## src/rtl/split_assign_gen.sv

```systemverilog
// ---------------------------------------------------------------------------
// split_assign_gen
//
// Stimulus generator for a split_* constraint evaluator. Starting from a seed
// it walks consecutive candidate assignments (seed, seed+1, ... modulo
// 2^VEC_W) and presents one per valid/ready handshake. The evaluator answers
// each accepted candidate with chk_x. The generator counts the candidates it
// issued and the ones that satisfied the evaluator, and it captures the first
// satisfying candidate of the run.
//
// Parameters
//   VEC_W     width of the packed assignment (var_0 at the LSBs), 2..1024
//   CNT_W     width of the candidate limit and of the counters, 2..32
//
// Ports
//   clk        rising-edge clock
//   rst_n      asynchronous active-low reset
//   start      one-cycle run request, honoured only while idle
//   seed       first candidate, sampled on an accepted start
//   limit      number of candidates to issue (0 = none), sampled on start
//   vec_out    current candidate presented to the evaluator
//   vec_valid  vec_out holds a candidate
//   vec_ready  evaluator accepts the candidate this cycle
//   chk_x      evaluator result for vec_out, meaningful on a handshake only
//   busy       run in progress
//   done       one-cycle pulse when a run ends
//   issued     candidates accepted during this run
//   sat_cnt    accepted candidates with chk_x=1 (saturating)
//   first_sat  first satisfying candidate of this run
//   found      first_sat is valid
// ---------------------------------------------------------------------------
module split_assign_gen #(
  parameter int VEC_W = 64,
  parameter int CNT_W = 16
) (
  input  logic             clk,
  input  logic             rst_n,
  input  logic             start,
  input  logic [VEC_W-1:0] seed,
  input  logic [CNT_W-1:0] limit,
  output logic [VEC_W-1:0] vec_out,
  output logic             vec_valid,
  input  logic             vec_ready,
  input  logic             chk_x,
  output logic             busy,
  output logic             done,
  output logic [CNT_W-1:0] issued,
  output logic [CNT_W-1:0] sat_cnt,
  output logic [VEC_W-1:0] first_sat,
  output logic             found
);

  typedef enum logic [1:0] {
    IDLE = 2'd0,
    RUN  = 2'd1,
    FIN  = 2'd2
  } state_t;

  state_t           state;
  state_t           state_nx;
  logic [CNT_W-1:0] rem;
  logic             hs;
  logic             run_start;
  logic             last_hs;

  // Increment that sticks at the all-ones value instead of wrapping.
  function automatic logic [CNT_W-1:0] sat_inc(input logic [CNT_W-1:0] v);
    logic [CNT_W-1:0] r;
    if (&v) r = v;
    else    r = v + CNT_W'(1);
    return r;
  endfunction

  // A start is only accepted from IDLE; in RUN or FIN it is dropped.
  assign run_start = (state == IDLE) && start;
  assign hs        = (state == RUN) && vec_ready;
  // The handshake that consumes the final remaining candidate ends the run.
  assign last_hs   = hs && (rem == CNT_W'(1));

  // ---- state register ----
  always_ff @(posedge clk or negedge rst_n) begin
    if (!rst_n) state <= IDLE;
    else        state <= state_nx;
  end

  // ---- next state and outputs ----
  always_comb begin
    state_nx  = state;
    vec_valid = 1'b0;
    busy      = 1'b0;
    done      = 1'b0;
    case (state)
      IDLE: begin
        if (start) state_nx = (limit != '0) ? RUN : FIN;
      end
      RUN: begin
        vec_valid = 1'b1;
        busy      = 1'b1;
        if (last_hs) state_nx = FIN;
      end
      FIN: begin
        done     = 1'b1;
        state_nx = IDLE;
      end
      default: state_nx = IDLE;
    endcase
  end

  // ---- candidate, remaining count and result registers ----
  always_ff @(posedge clk or negedge rst_n) begin
    if (!rst_n) begin
      vec_out   <= '0;
      rem       <= '0;
      issued    <= '0;
      sat_cnt   <= '0;
      first_sat <= '0;
      found     <= 1'b0;
    end else if (run_start) begin
      vec_out   <= seed;
      rem       <= limit;
      issued    <= '0;
      sat_cnt   <= '0;
      first_sat <= '0;
      found     <= 1'b0;
    end else if (hs) begin
      // issued is bounded by limit, so a plain increment cannot overflow.
      issued  <= issued + CNT_W'(1);
      rem     <= rem - CNT_W'(1);
      vec_out <= vec_out + VEC_W'(1);
      if (chk_x) begin
        sat_cnt <= sat_inc(sat_cnt);
        if (!found) begin
          first_sat <= vec_out;
          found     <= 1'b1;
        end
      end
    end
  end

endmodule

```

## config.mk

```make
export PLATFORM = ihp-sg13g2
export DESIGN_NAME = split_assign_gen
export DESIGN_NICKNAME = d
export VERILOG_FILES = /design/src/rtl/split_assign_gen.sv
export SDC_FILE = /design/constraint.sdc
export NUM_CORES = 1
export LEC_CHECK = 0
export BUFFER_PORTS_ARGS = -buffer_cell sg13g2_buf_2
export CAP_MARGIN = 0
export CELL_PAD_IN_SITES_DETAIL_PLACEMENT = 0
export CELL_PAD_IN_SITES_GLOBAL_PLACEMENT = 2
export CORE_MARGIN = 35
export CORE_UTILIZATION = 38
export CTS_CLUSTER_SIZE = 8
export DETAILED_ROUTE_END_ITERATION = 6
export PLACE_DENSITY_LB_ADDON = 0.3
export SKIP_CTS_REPAIR_TIMING = 1
export SLEW_MARGIN = 20
export SYNTH_ARGS = -nofsm -noshare
export SYNTH_HDL_FRONTEND = slang
export SYNTH_SLANG_ARGS = --single-unit
```

## constraint.sdc

```tcl
create_clock -name clk -period 2.2 [get_ports clk]
set_input_delay 0.11 -clock clk [delete_from_list [all_inputs] [get_ports clk]]
set_output_delay 0.11 -clock clk [all_outputs]
set_load 0.02 [all_outputs]
```

* Yosys cells after proc, flatten, opt, wreduce, memory -nomap -nowiden
Cells that the tools add are included.
Cells by class: add/sub/neg operators 4, eq/ne operators 7, mux-type cells 23, reduce and logical (&&, ||, !) cells 12
Operators with widths (number):
- $mux 64 | 6
- $mux 16 | 8
- $add 64x1->64 const B | 1
- $add 16x1->16 const B | 2
- $eq 16x1->1 const B | 1
- $reduce_and 16->1 | 1
- $reduce_bool 16->1 | 1
- $sub 16x1->16 const B | 1
- $mux 2 | 3
- $ne 2x2->1 const B | 3
- $reduce_and 3->1 | 2
- $mux 1 | 5
- $pmux 2 s2 | 1
- $reduce_and 2->1 | 2
- $reduce_bool 2->1 | 2
- $logic_and 1x1->1 | 3
- $eq 2x1->1 const B | 1
- $eq 2x2->1 const B | 1
- $logic_not 2->1 | 1
- $ne 2x1->1 const B | 1
Word-level totals: bits in registers 179, output and inout bits 164, logic and storage cells 53

* Longest topological paths before layout
Gate-level depths: netlist of run 1.
word-level depth 5, mapped depth 10

* Least setup slack after synthesis of run 1
Ideal clock, no wire load.
path type flip-flop to flip-flop, start register vec_out[8], end register vec_out[55], library setup time 0.126 ns, arrival 1.407 ns, data required time 2.074 ns, setup slack 0.666 ns, stages on the path, launching flop included 11, buffers on the path 4, path through dfrbpq_1 > and4_1 > buf_4 > and4_1 > buf_4 > nand4_1 > buf_4 > buf_16 > nor4_2 > xnor2_1 > o21ai_1
On the way: longest elaborated chain between the ends 3
RTL lines:
- start, declared | RTL line 41 | output logic [VEC_W-1:0] vec_out,
- start signal, assigned | RTL line 129 | vec_out <= vec_out + VEC_W'(1);
- $add 64x1->64 | RTL line 129
- $mux 64 | RTL line 125 | end else if (hs) begin
- $mux 64 | RTL line 118 | end else if (run_start) begin
Every way passes these cells. The select of a mux whose other input is x is not followed. A chain may end at the register's enable or synchronous reset.

* Worst setup path in the final report of run 1
start register state[0], end register vec_out[5]
On the way: longest elaborated chain between the ends 3, elaborated cells between the ends (all ways) 6
RTL lines:
- start, declared | RTL line 59 | state_t state;
- start signal, assigned | RTL line 83 | else state <= state_nx;
- $eq 2x1->1 / $logic_not 2->1 (equally long branches) | RTL line 76, 75
- $logic_and 1x1->1 (on tied branches) | RTL line 76, 75
- $reduce_bool 2->1 (no line) / $mux 64 (equally long branches)
Several ways; a longest one is shown, not always the timed one.

==> results.cfg, run 1 <==
[logic_synthesis]
yosysWarnings = 1
synth.top_cells.by_count = 193 x nand2_1, 179 x dfrbpq_1, 84 x o21ai_1, 71 x a21oi_1, 65 x nor2_1
syn_area_mm2 = 0.0169
synth.top_cells.by_area = dfrbpq_1 52%, nand2_1 8.3%, xnor2_1 4.7%
synth_most_common_cell = nand2_1
synth_fp_nets = 1112
avgSynthCellArea_um2 = 16.5
ys_seq_elements = 179
post-synth-top-area-cell = dfrbpq_1
synthFlopType = dfrbpq_1
seq_area_frac_synth_pct = 51.9
yosysUniqueCellTypes = 35
synth_top_area_share_pct = 51.9
synthesis.instances = 1027

[grt]
grt_pass1_wl_um = 67700
antenna_found_initial = 0
grt_max_degree = 17
grt_pass1_vias = 8693
grt_usage_pct = 7.53
overflow = 0

[placed_design]
hpwl_um = 37800
portBuffers = 248
dpl_cell_area_mm2 = 0.0192
place_ws_ns = 0.372
gp_congestion = 0.570

[detailed_routing]
ant_nets = 0
vias = 8558
drtPass1Iterations = 5
post_drt_via_cell_ratio = 5.87
routed_wl_um = 47200
drt-wirelength-per-cell_um = 32.4
drc_errors = 0
dr.first_iter.drc_count = 370

[final_layout]
multiInputGateArea_mm2 = 0.00698
fin_area_mm2 = 0.0221
nets = 1531
nFillCells = 2559
drive_gt1_share_pct = 22.9
fin_util_pct = 50.4
antennaDiodeCount = 0
area_growth_pct = 30.7
regArea_mm2 = 0.00877

[timing]
setup_viol = 0
finalCritPeriodShare_pct = 82.9
fmax_mhz = 548
hold_viol_final = 0
finClkSkew_ns = 0.00414
rsz0062_at_grt = no
slew_headroom_pct = 82.4
setup_ws_ns = 0.377
hold_ws_ns = 0.0141
fin_crit_ns = 1.82
drv_fanout = 1
final-max-slew-violation-count = 0
tightest_slew_ns = 0.442
tns_ns = 0

[setup_path]
critPathRequiredTime_ns = 2.46
critPathMaxFanout = 7
arrival_ns = 2.08
cp-start-kind = flip-flop
crit_type = flip-flop to flip-flop
worst-r2r-cell-count = 9
end_kind = flip-flop

[die]
fp.dieW_um = 281
initial_core_util_pct = 38.6
rows = 55
chipHeight_um = 281
fp.dieArea_mm2 = 0.0789
core_area_mm2 = 0.0438
nWellTaps = 0
io_pins = 249

[cts]
htree_levels = 5
cts.sink_count = 179
insertion_delay_ns = 0.37
cts_buffers = 49
cts_max_path_buffers = 3
root_buffer = buf_8
path_clk_slew_ns = 0.03
tritoncts = done

[outcome]
violations = fanout limit
status = complete, but fails checks

[power]
p_leak_nw = 1490
power_density_mw_per_mm2 = 612
vdd_drop_max_uv = 13400

[worst_hold_path]
hold_path_class = primary input to async pin

[job]
maxCapViolCount = 0
-- worst max-delay path, stage by stage, from the launching register on --
cell,delay [ns]
dfrbpq_1,0.23
nor2b_1,0.21
and2_1,0.22
buf_1,0.21
buf_1,0.22
buf_1,0.20
nand4_1,0.14
nor2b_1,0.10
a21oi_1,0.08
a21o_1,0.08
-- state kept, by name, summed over array words and instances, names as in the netlist --
register   cells
first_sat     64
vec_out       64
issued        16
rem           16
sat_cnt       16
state          2
found          1
-- cells by family after synthesis --
| logic type | share of synthesized area [%] |
|---|---|
| AO/OA/AOI/OAI | 10.1 |
| XOR/XNOR | 6.27 |
| buffers and inverters | 6.82 |
| flip-flops | 51.9 |
| multiplexers | 0.322 |
| AND/OR/NAND/NOR | 24.6 |
-- stage by stage --
step	std cells	power, mW
after floorplan	1027	8.65
after global placement	1313	10.2
after detailed placement	1313	10.3
after CTS	1375	13.5
after global routing	1457	14.2
final	1457	13.5
-- cell usage in the layout (no fill, tap or decap), types with 7 or more instances in the layout --
cell and count:
nand2_1 193, inv_1 68, xor2_1 18, nor2_1 65
a21oi_1 71, nor3_2 11, and4_1 11, buf_16 16
o21ai_1 84, and2_1 11, nand3_1 52, a21o_1 7
buf_2 252, dlygate4sd3_1 82, nor4_1 20, nor4_2 17
xnor2_1 55, buf_1 114, a22oi_1 12, nor3_1 22
nand4_1 22, dfrbpq_1 179, buf_8 33
-- layer usage --
| metal | GRT usage (%) | share of wire (%) | wire (um) |
|---|---|---|---|
| Metal4 | 0.0425 | 1.3 | 604 |
| Metal2 | 17.1 | 50 | 23800 |
| Metal3 | 13.3 | 48 | 22900 |
| Metal5 | 0 | 0 | 0 |
-- area by class of cell --
cell class	instances	area share, %
inverter	55	1.36
clock inverter	13	0.320
multi-input combinational	712	31.6
sequential	179	39.7
timing repair buffer	449	20.2
clock buffer	49	6.81
-- final timing paths --
| kind | from | to | slack [ns] |
|---|---|---|---|
| setup / recovery | state[0]$_DFFE_PN0P_ | vec_out[5]$_DFFE_PN0P_ | 0.38 |
| hold / removal | rst_n | first_sat[14]$_DFFE_PN0P_ | 0.01 |
| setup reg to reg | state[0]$_DFFE_PN0P_ | vec_out[5]$_DFFE_PN0P_ | 0.38 |
| min in group clk | vec_ready | state[1]$_DFFE_PN0P_ | 0.05 |
| max in group asynchronous | rst_n | vec_out[23]$_DFFE_PN0P_ | 1.44 |
| hold reg to reg | rem[9]$_DFFE_PN0P_ | rem[9]$_DFFE_PN0P_ | 0.28 |
-- report_power, final --
group | switching, mW | internal (mW)
sequential | 0.781 | 6.13
clock | 1.10 | 2.18
combinational | 1.97 | 1.36
(Power assumes the default switching activity.)
==> inputs of run 2 (changes only) <==
CORE_UTILIZATION = 32   (was 38)
clock period = 1.6 ns   (was 2.2 ns; I/O delays follow)
==> run 2 against run 1 <==
The flow finishes with violations (hold timing, fanout limit). Non-clock buffer count is 62 higher. Critical path depth is 2 lower. Core utilization is 6.8 points lower. Largest cell class unchanged.
==> results.cfg, run 2 (same netlist as run 1, synthesis figures left out) <==
[timing]
slew_headroom_pct = 84.4
finClkSkew_ns = 0.00628
hold_viol_final = 1
hold_ws_ns = -0.00646
fmax_mhz = 666
finalCritPeriodShare_pct = 93.8
fin_crit_ns = 1.50
tns_ns = 0
rsz0062_at_grt = yes
final-max-slew-violation-count = 0
tightest_slew_ns = 0.391
setup_ws_ns = 0.0996
setup_viol = 0
drv_fanout = 1

[die]
initial_core_util_pct = 32.5
chipHeight_um = 300
io_pins = 249
fp.dieW_um = 300
nWellTaps = 0
rows = 60
core_area_mm2 = 0.0520
fp.dieArea_mm2 = 0.0899

[grt]
grt_usage_pct = 6.93
grt_max_degree = 17
antenna_found_initial = 0
overflow = 0
grt_pass1_vias = 9086
grt_pass1_wl_um = 70000

[final_layout]
area_growth_pct = 34.4
drive_gt1_share_pct = 24.3
antennaDiodeCount = 0
final_common_cell = buf_2
fin_util_pct = 43.6
nets = 1593
largestRegisters = first_sat: 64 flops, vec_out: 64 flops
final_cell_mix = 269 x buf_2, 193 x nand2_1, 176 x dfrbpq_1, 149 x buf_1, 84 x o21ai_1
instances_no_fill = 1519

[cts]
root_buffer = buf_8
cts_max_path_buffers = 3
cts_buffers = 49
tritoncts = done
insertion_delay_ns = 0.38
htree_levels = 5
cts.sink_count = 179
path_clk_slew_ns = 0.03

[placed_design]
placed_cells = 1374
place_ws_ns = 0.0700
hpwl_um = 39700
gp_congestion = 0.561
portBuffers = 248

[detailed_routing]
drtPass1Iterations = 4
route.metal3.wl_um = 23600
post_drt_via_cell_ratio = 5.74
dr_wl_metal4_um = 526
ant_nets = 0
drc_errors = 0
wl_metal2_um = 24800
routed_wl_um = 48900
dr.first_iter.drc_count = 364
vias = 8726
drt-wirelength-per-cell_um = 32.2

[power]
p_leak_nw = 1970
power_density_mw_per_mm2 = 828
vdd_drop_max_uv = 18700
power_mw = 18.8

[outcome]
violations = hold timing, fanout limit
status = complete, but fails checks

[setup_path]
arrival_ns = 1.75
cp-start-kind = flip-flop
end_kind = flip-flop
crit_type = flip-flop to flip-flop
critPathRequiredTime_ns = 1.85
critPathMaxFanout = 7

[job]
maxCapViolCount = 0

[worst_hold_path]
hold_path_class = primary input to flip-flop
run 2: worst max-delay path, cell delays in order (launching register included):
cell,delay (ns)
dfrbpq_1,0.18
nand4_1,0.21
nor4_2,0.24
nand2_2,0.15
buf_2,0.16
nor4_1,0.22
xnor2_1,0.14
o21ai_1,0.07
run 2: stage by stage:
stage / hold WS (ns) / cell area (um^2)
after global routing: 0.0161 / 22700
after CTS: -0.168 / 21300
final: -0.00646 / 22700
after global placement: 0.243 / 19800
after floorplan: 0.176 / 16900
after detailed placement: 0.246 / 19800
run 2: path summary, 6_finish.rpt:
path                                          from                         to  slack [ns]  cells after the start
setup / recovery           vec_out[32]$_DFFE_PN0P_    vec_out[54]$_DFFE_PN0P_         0.1                      7
hold / removal                               start       state[1]$_DFFE_PN0P_      -0.006                      5
min in group asynchronous                    rst_n    vec_out[42]$_DFFE_PN0P_        0.13                      2
hold reg to reg                 rem[9]$_DFFE_PN0P_         rem[9]$_DFFE_PN0P_        0.29                      2
setup reg to reg           vec_out[32]$_DFFE_PN0P_    vec_out[54]$_DFFE_PN0P_         0.1                      7
max in group asynchronous                    rst_n  first_sat[25]$_DFFE_PN0P_        0.93                      4
run 2: per-layer routing:
metal | track usage [%] | share of wire, %
Metal5 | 0 | 0
Metal4 | 0 | 1.1
Metal3 | 12.1 | 48
Metal2 | 16.0 | 51
run 2: layout make-up:
| type | instances | area [um^2] |
|---|---|---|
| Clock inverter | 13 | 70.8 |
| Multi-Input combinational cell | 712 | 7010 |
| Clock buffer | 49 | 1500 |
| Inverter | 55 | 299 |
| Timing Repair Buffer | 511 | 5050 |
| Fill cell | 3242 | 29300 |
| Sequential cell | 179 | 8770 |
run 2: power by group:
group          internal (mW)  switching (mW)
registers               8.43           0.777
clock network           2.99            1.51
logic                   2.03            3.07
==> inputs of run 3 (changes only) <==
BUFFER_PORTS_ARGS = unset   (was -buffer_cell sg13g2_buf_2)
CORE_UTILIZATION = 36   (was 32)
DONT_BUFFER_PORTS = 1   (was unset)
==> run 3 against run 2 <==
The flow still finishes with violations (hold timing, fanout limit). Sequential share of layout area up 3.9 points. Global-route usage up 0.29 points. Clock-buffer cell count stayed put. Clock skew barely moved. Non-clock buffer count decreased by 229. Final cell count is 15% lower. First-iteration DRC count is 3.8% higher. Cell area decreased by 9.2%. Largest cell class unchanged. Largest power group unchanged. Highest routed layer unchanged.
==> results.cfg, run 3 (same netlist as run 1, synthesis figures left out) <==
[grt]
grt_pass1_vias = 8027
grt_max_degree = 180
grt_pass1_wl_um = 65600
antenna_found_initial = 0
overflow = 0
grt_usage_pct = 7.23

[timing]
slew_headroom_pct = 69.8
final-max-slew-violation-count = 0
hold_ws_ns = -0.124
fin_crit_ns = 1.52
finalCritPeriodShare_pct = 95.1
setup_viol = 0
finClkSkew_ns = 0.00597
rsz0062_at_grt = no
tns_ns = 0
drv_fanout = 3
fmax_mhz = 657
tightest_slew_ns = 0.757
hold_viol_final = 152

[detailed_routing]
drt-wirelength-per-cell_um = 36.3
drc_errors = 0
dr_wl_metal4_um = 458
route.metal3.wl_um = 23200
dr.first_iter.drc_count = 378
vias = 7956
post_drt_via_cell_ratio = 6.17
routed_wl_um = 46800
drtPass1Iterations = 4
ant_nets = 0
wl_metal2_um = 23200

[die]
initial_core_util_pct = 36.9
io_pins = 249
rows = 56
fp.dieW_um = 287
fp.dieArea_mm2 = 0.0822
nWellTaps = 0
core_area_mm2 = 0.0458
chipHeight_um = 287

[outcome]
status = complete, but fails checks
violations = hold timing, fanout limit

[power]
vdd_drop_max_uv = 14200
p_leak_nw = 1700
power_mw = 17.9
power_density_mw_per_mm2 = 871

[setup_path]
arrival_ns = 1.76
crit_type = flip-flop to flip-flop
critPathMaxFanout = 7
critPathRequiredTime_ns = 1.84
cp-start-kind = flip-flop
end_kind = flip-flop

[final_layout]
largestRegisters = first_sat: 64 flops, vec_out: 64 flops
nets = 1364
drive_gt1_share_pct = 8.22
nFillCells = 2768
final_cell_mix = 192 x nand2_1, 179 x dfrbpq_1, 175 x buf_1, 85 x dlygate4sd3_1, 84 x o21ai_1
antennaDiodeCount = 0
final_common_cell = nand2_1
instances_no_fill = 1290
regArea_mm2 = 0.00877
area_growth_pct = 22.0
multiInputGateArea_mm2 = 0.00701

[cts]
htree_levels = 5
insertion_delay_ns = 0.37
cts_max_path_buffers = 3
cts_buffers = 49
root_buffer = buf_8
path_clk_slew_ns = 0.03
cts.sink_count = 179
tritoncts = done

[placed_design]
hpwl_um = 36200
gp_congestion = 0.557
placed_cells = 1138
portBuffers = 0

[job]
maxCapViolCount = 0

[worst_hold_path]
hold_path_class = primary input to async pin
==> run 3: cell count changes in the layout (fill, tap and decap cells not counted), sizes merged <==
cell / before / now
buf: 479 / 246
dlygate4sd3: 81 / 85
==> run 3: metal layers <==
metal	track usage (%)	share of wire, %	vias to the layer above
Metal4	0	0.98	0
Metal1	-	-	4129
Metal5	0	0	-
Metal3	13.0	50	87
Metal2	16.2	49	3740
==> run 3: final timing paths <==
| check | from | to | slack, ns | cells past startpoint |
|---|---|---|---|---|
| min reg2reg | rem[13]$_DFFE_PN0P_ | rem[13]$_DFFE_PN0P_ | 0.30 | 2 |
| max | vec_out[1]$_DFFE_PN0P_ | vec_out[22]$_DFFE_PN0P_ | 0.08 | 9 |
| max reg2reg | vec_out[1]$_DFFE_PN0P_ | vec_out[22]$_DFFE_PN0P_ | 0.08 | 9 |
| min | rst_n | vec_out[54]$_DFFE_PN0P_ | -0.12 | 0 |
| min in group clk | vec_ready | issued[1]$_DFFE_PN0P_ | 0.02 | 4 |
| max in group asynchronous | rst_n | issued[6]$_DFFE_PN0P_ | 0.68 | 1 |
==> run 3: cell type report <==
class                      count  share of cell area [%]
inverter                      55                    1.45
timing repair buffer         282                    14.4
sequential                   179                    42.5
clock buffer                  49                    7.30
multi-input combinational    712                    34.0
clock inverter                13                   0.343
==> run 3: worst max-delay path: stages (launching register included) <==
cell and delay (ns):
dfrbpq_1 0.18, and3_1 0.14, buf_1 0.17, nand4_1 0.15, buf_4 0.12, nor4_1 0.23
buf_1 0.14, and2_1 0.11, xnor2_1 0.07, o21ai_1 0.09
==> run 3: power breakdown <==
group	switching, mW	internal, mW	total [mW]
logic	2.45	1.33	3.78
clock network	1.56	2.99	4.56
registers	1.18	8.43	9.61
total	5.19	12.8	17.9
==> run 3: metrics by stage <==
stage	cell area, um^2	worst slack (ns)	util (%)
finish	20600	0.0784	45.0
global route	20600	0.00331	45.0
global placement	17500	0.0872	38.3
detailed placement	17500	0.0596	38.3
floorplan	16900	0.0661	-
CTS	19100	0.0510	41.7
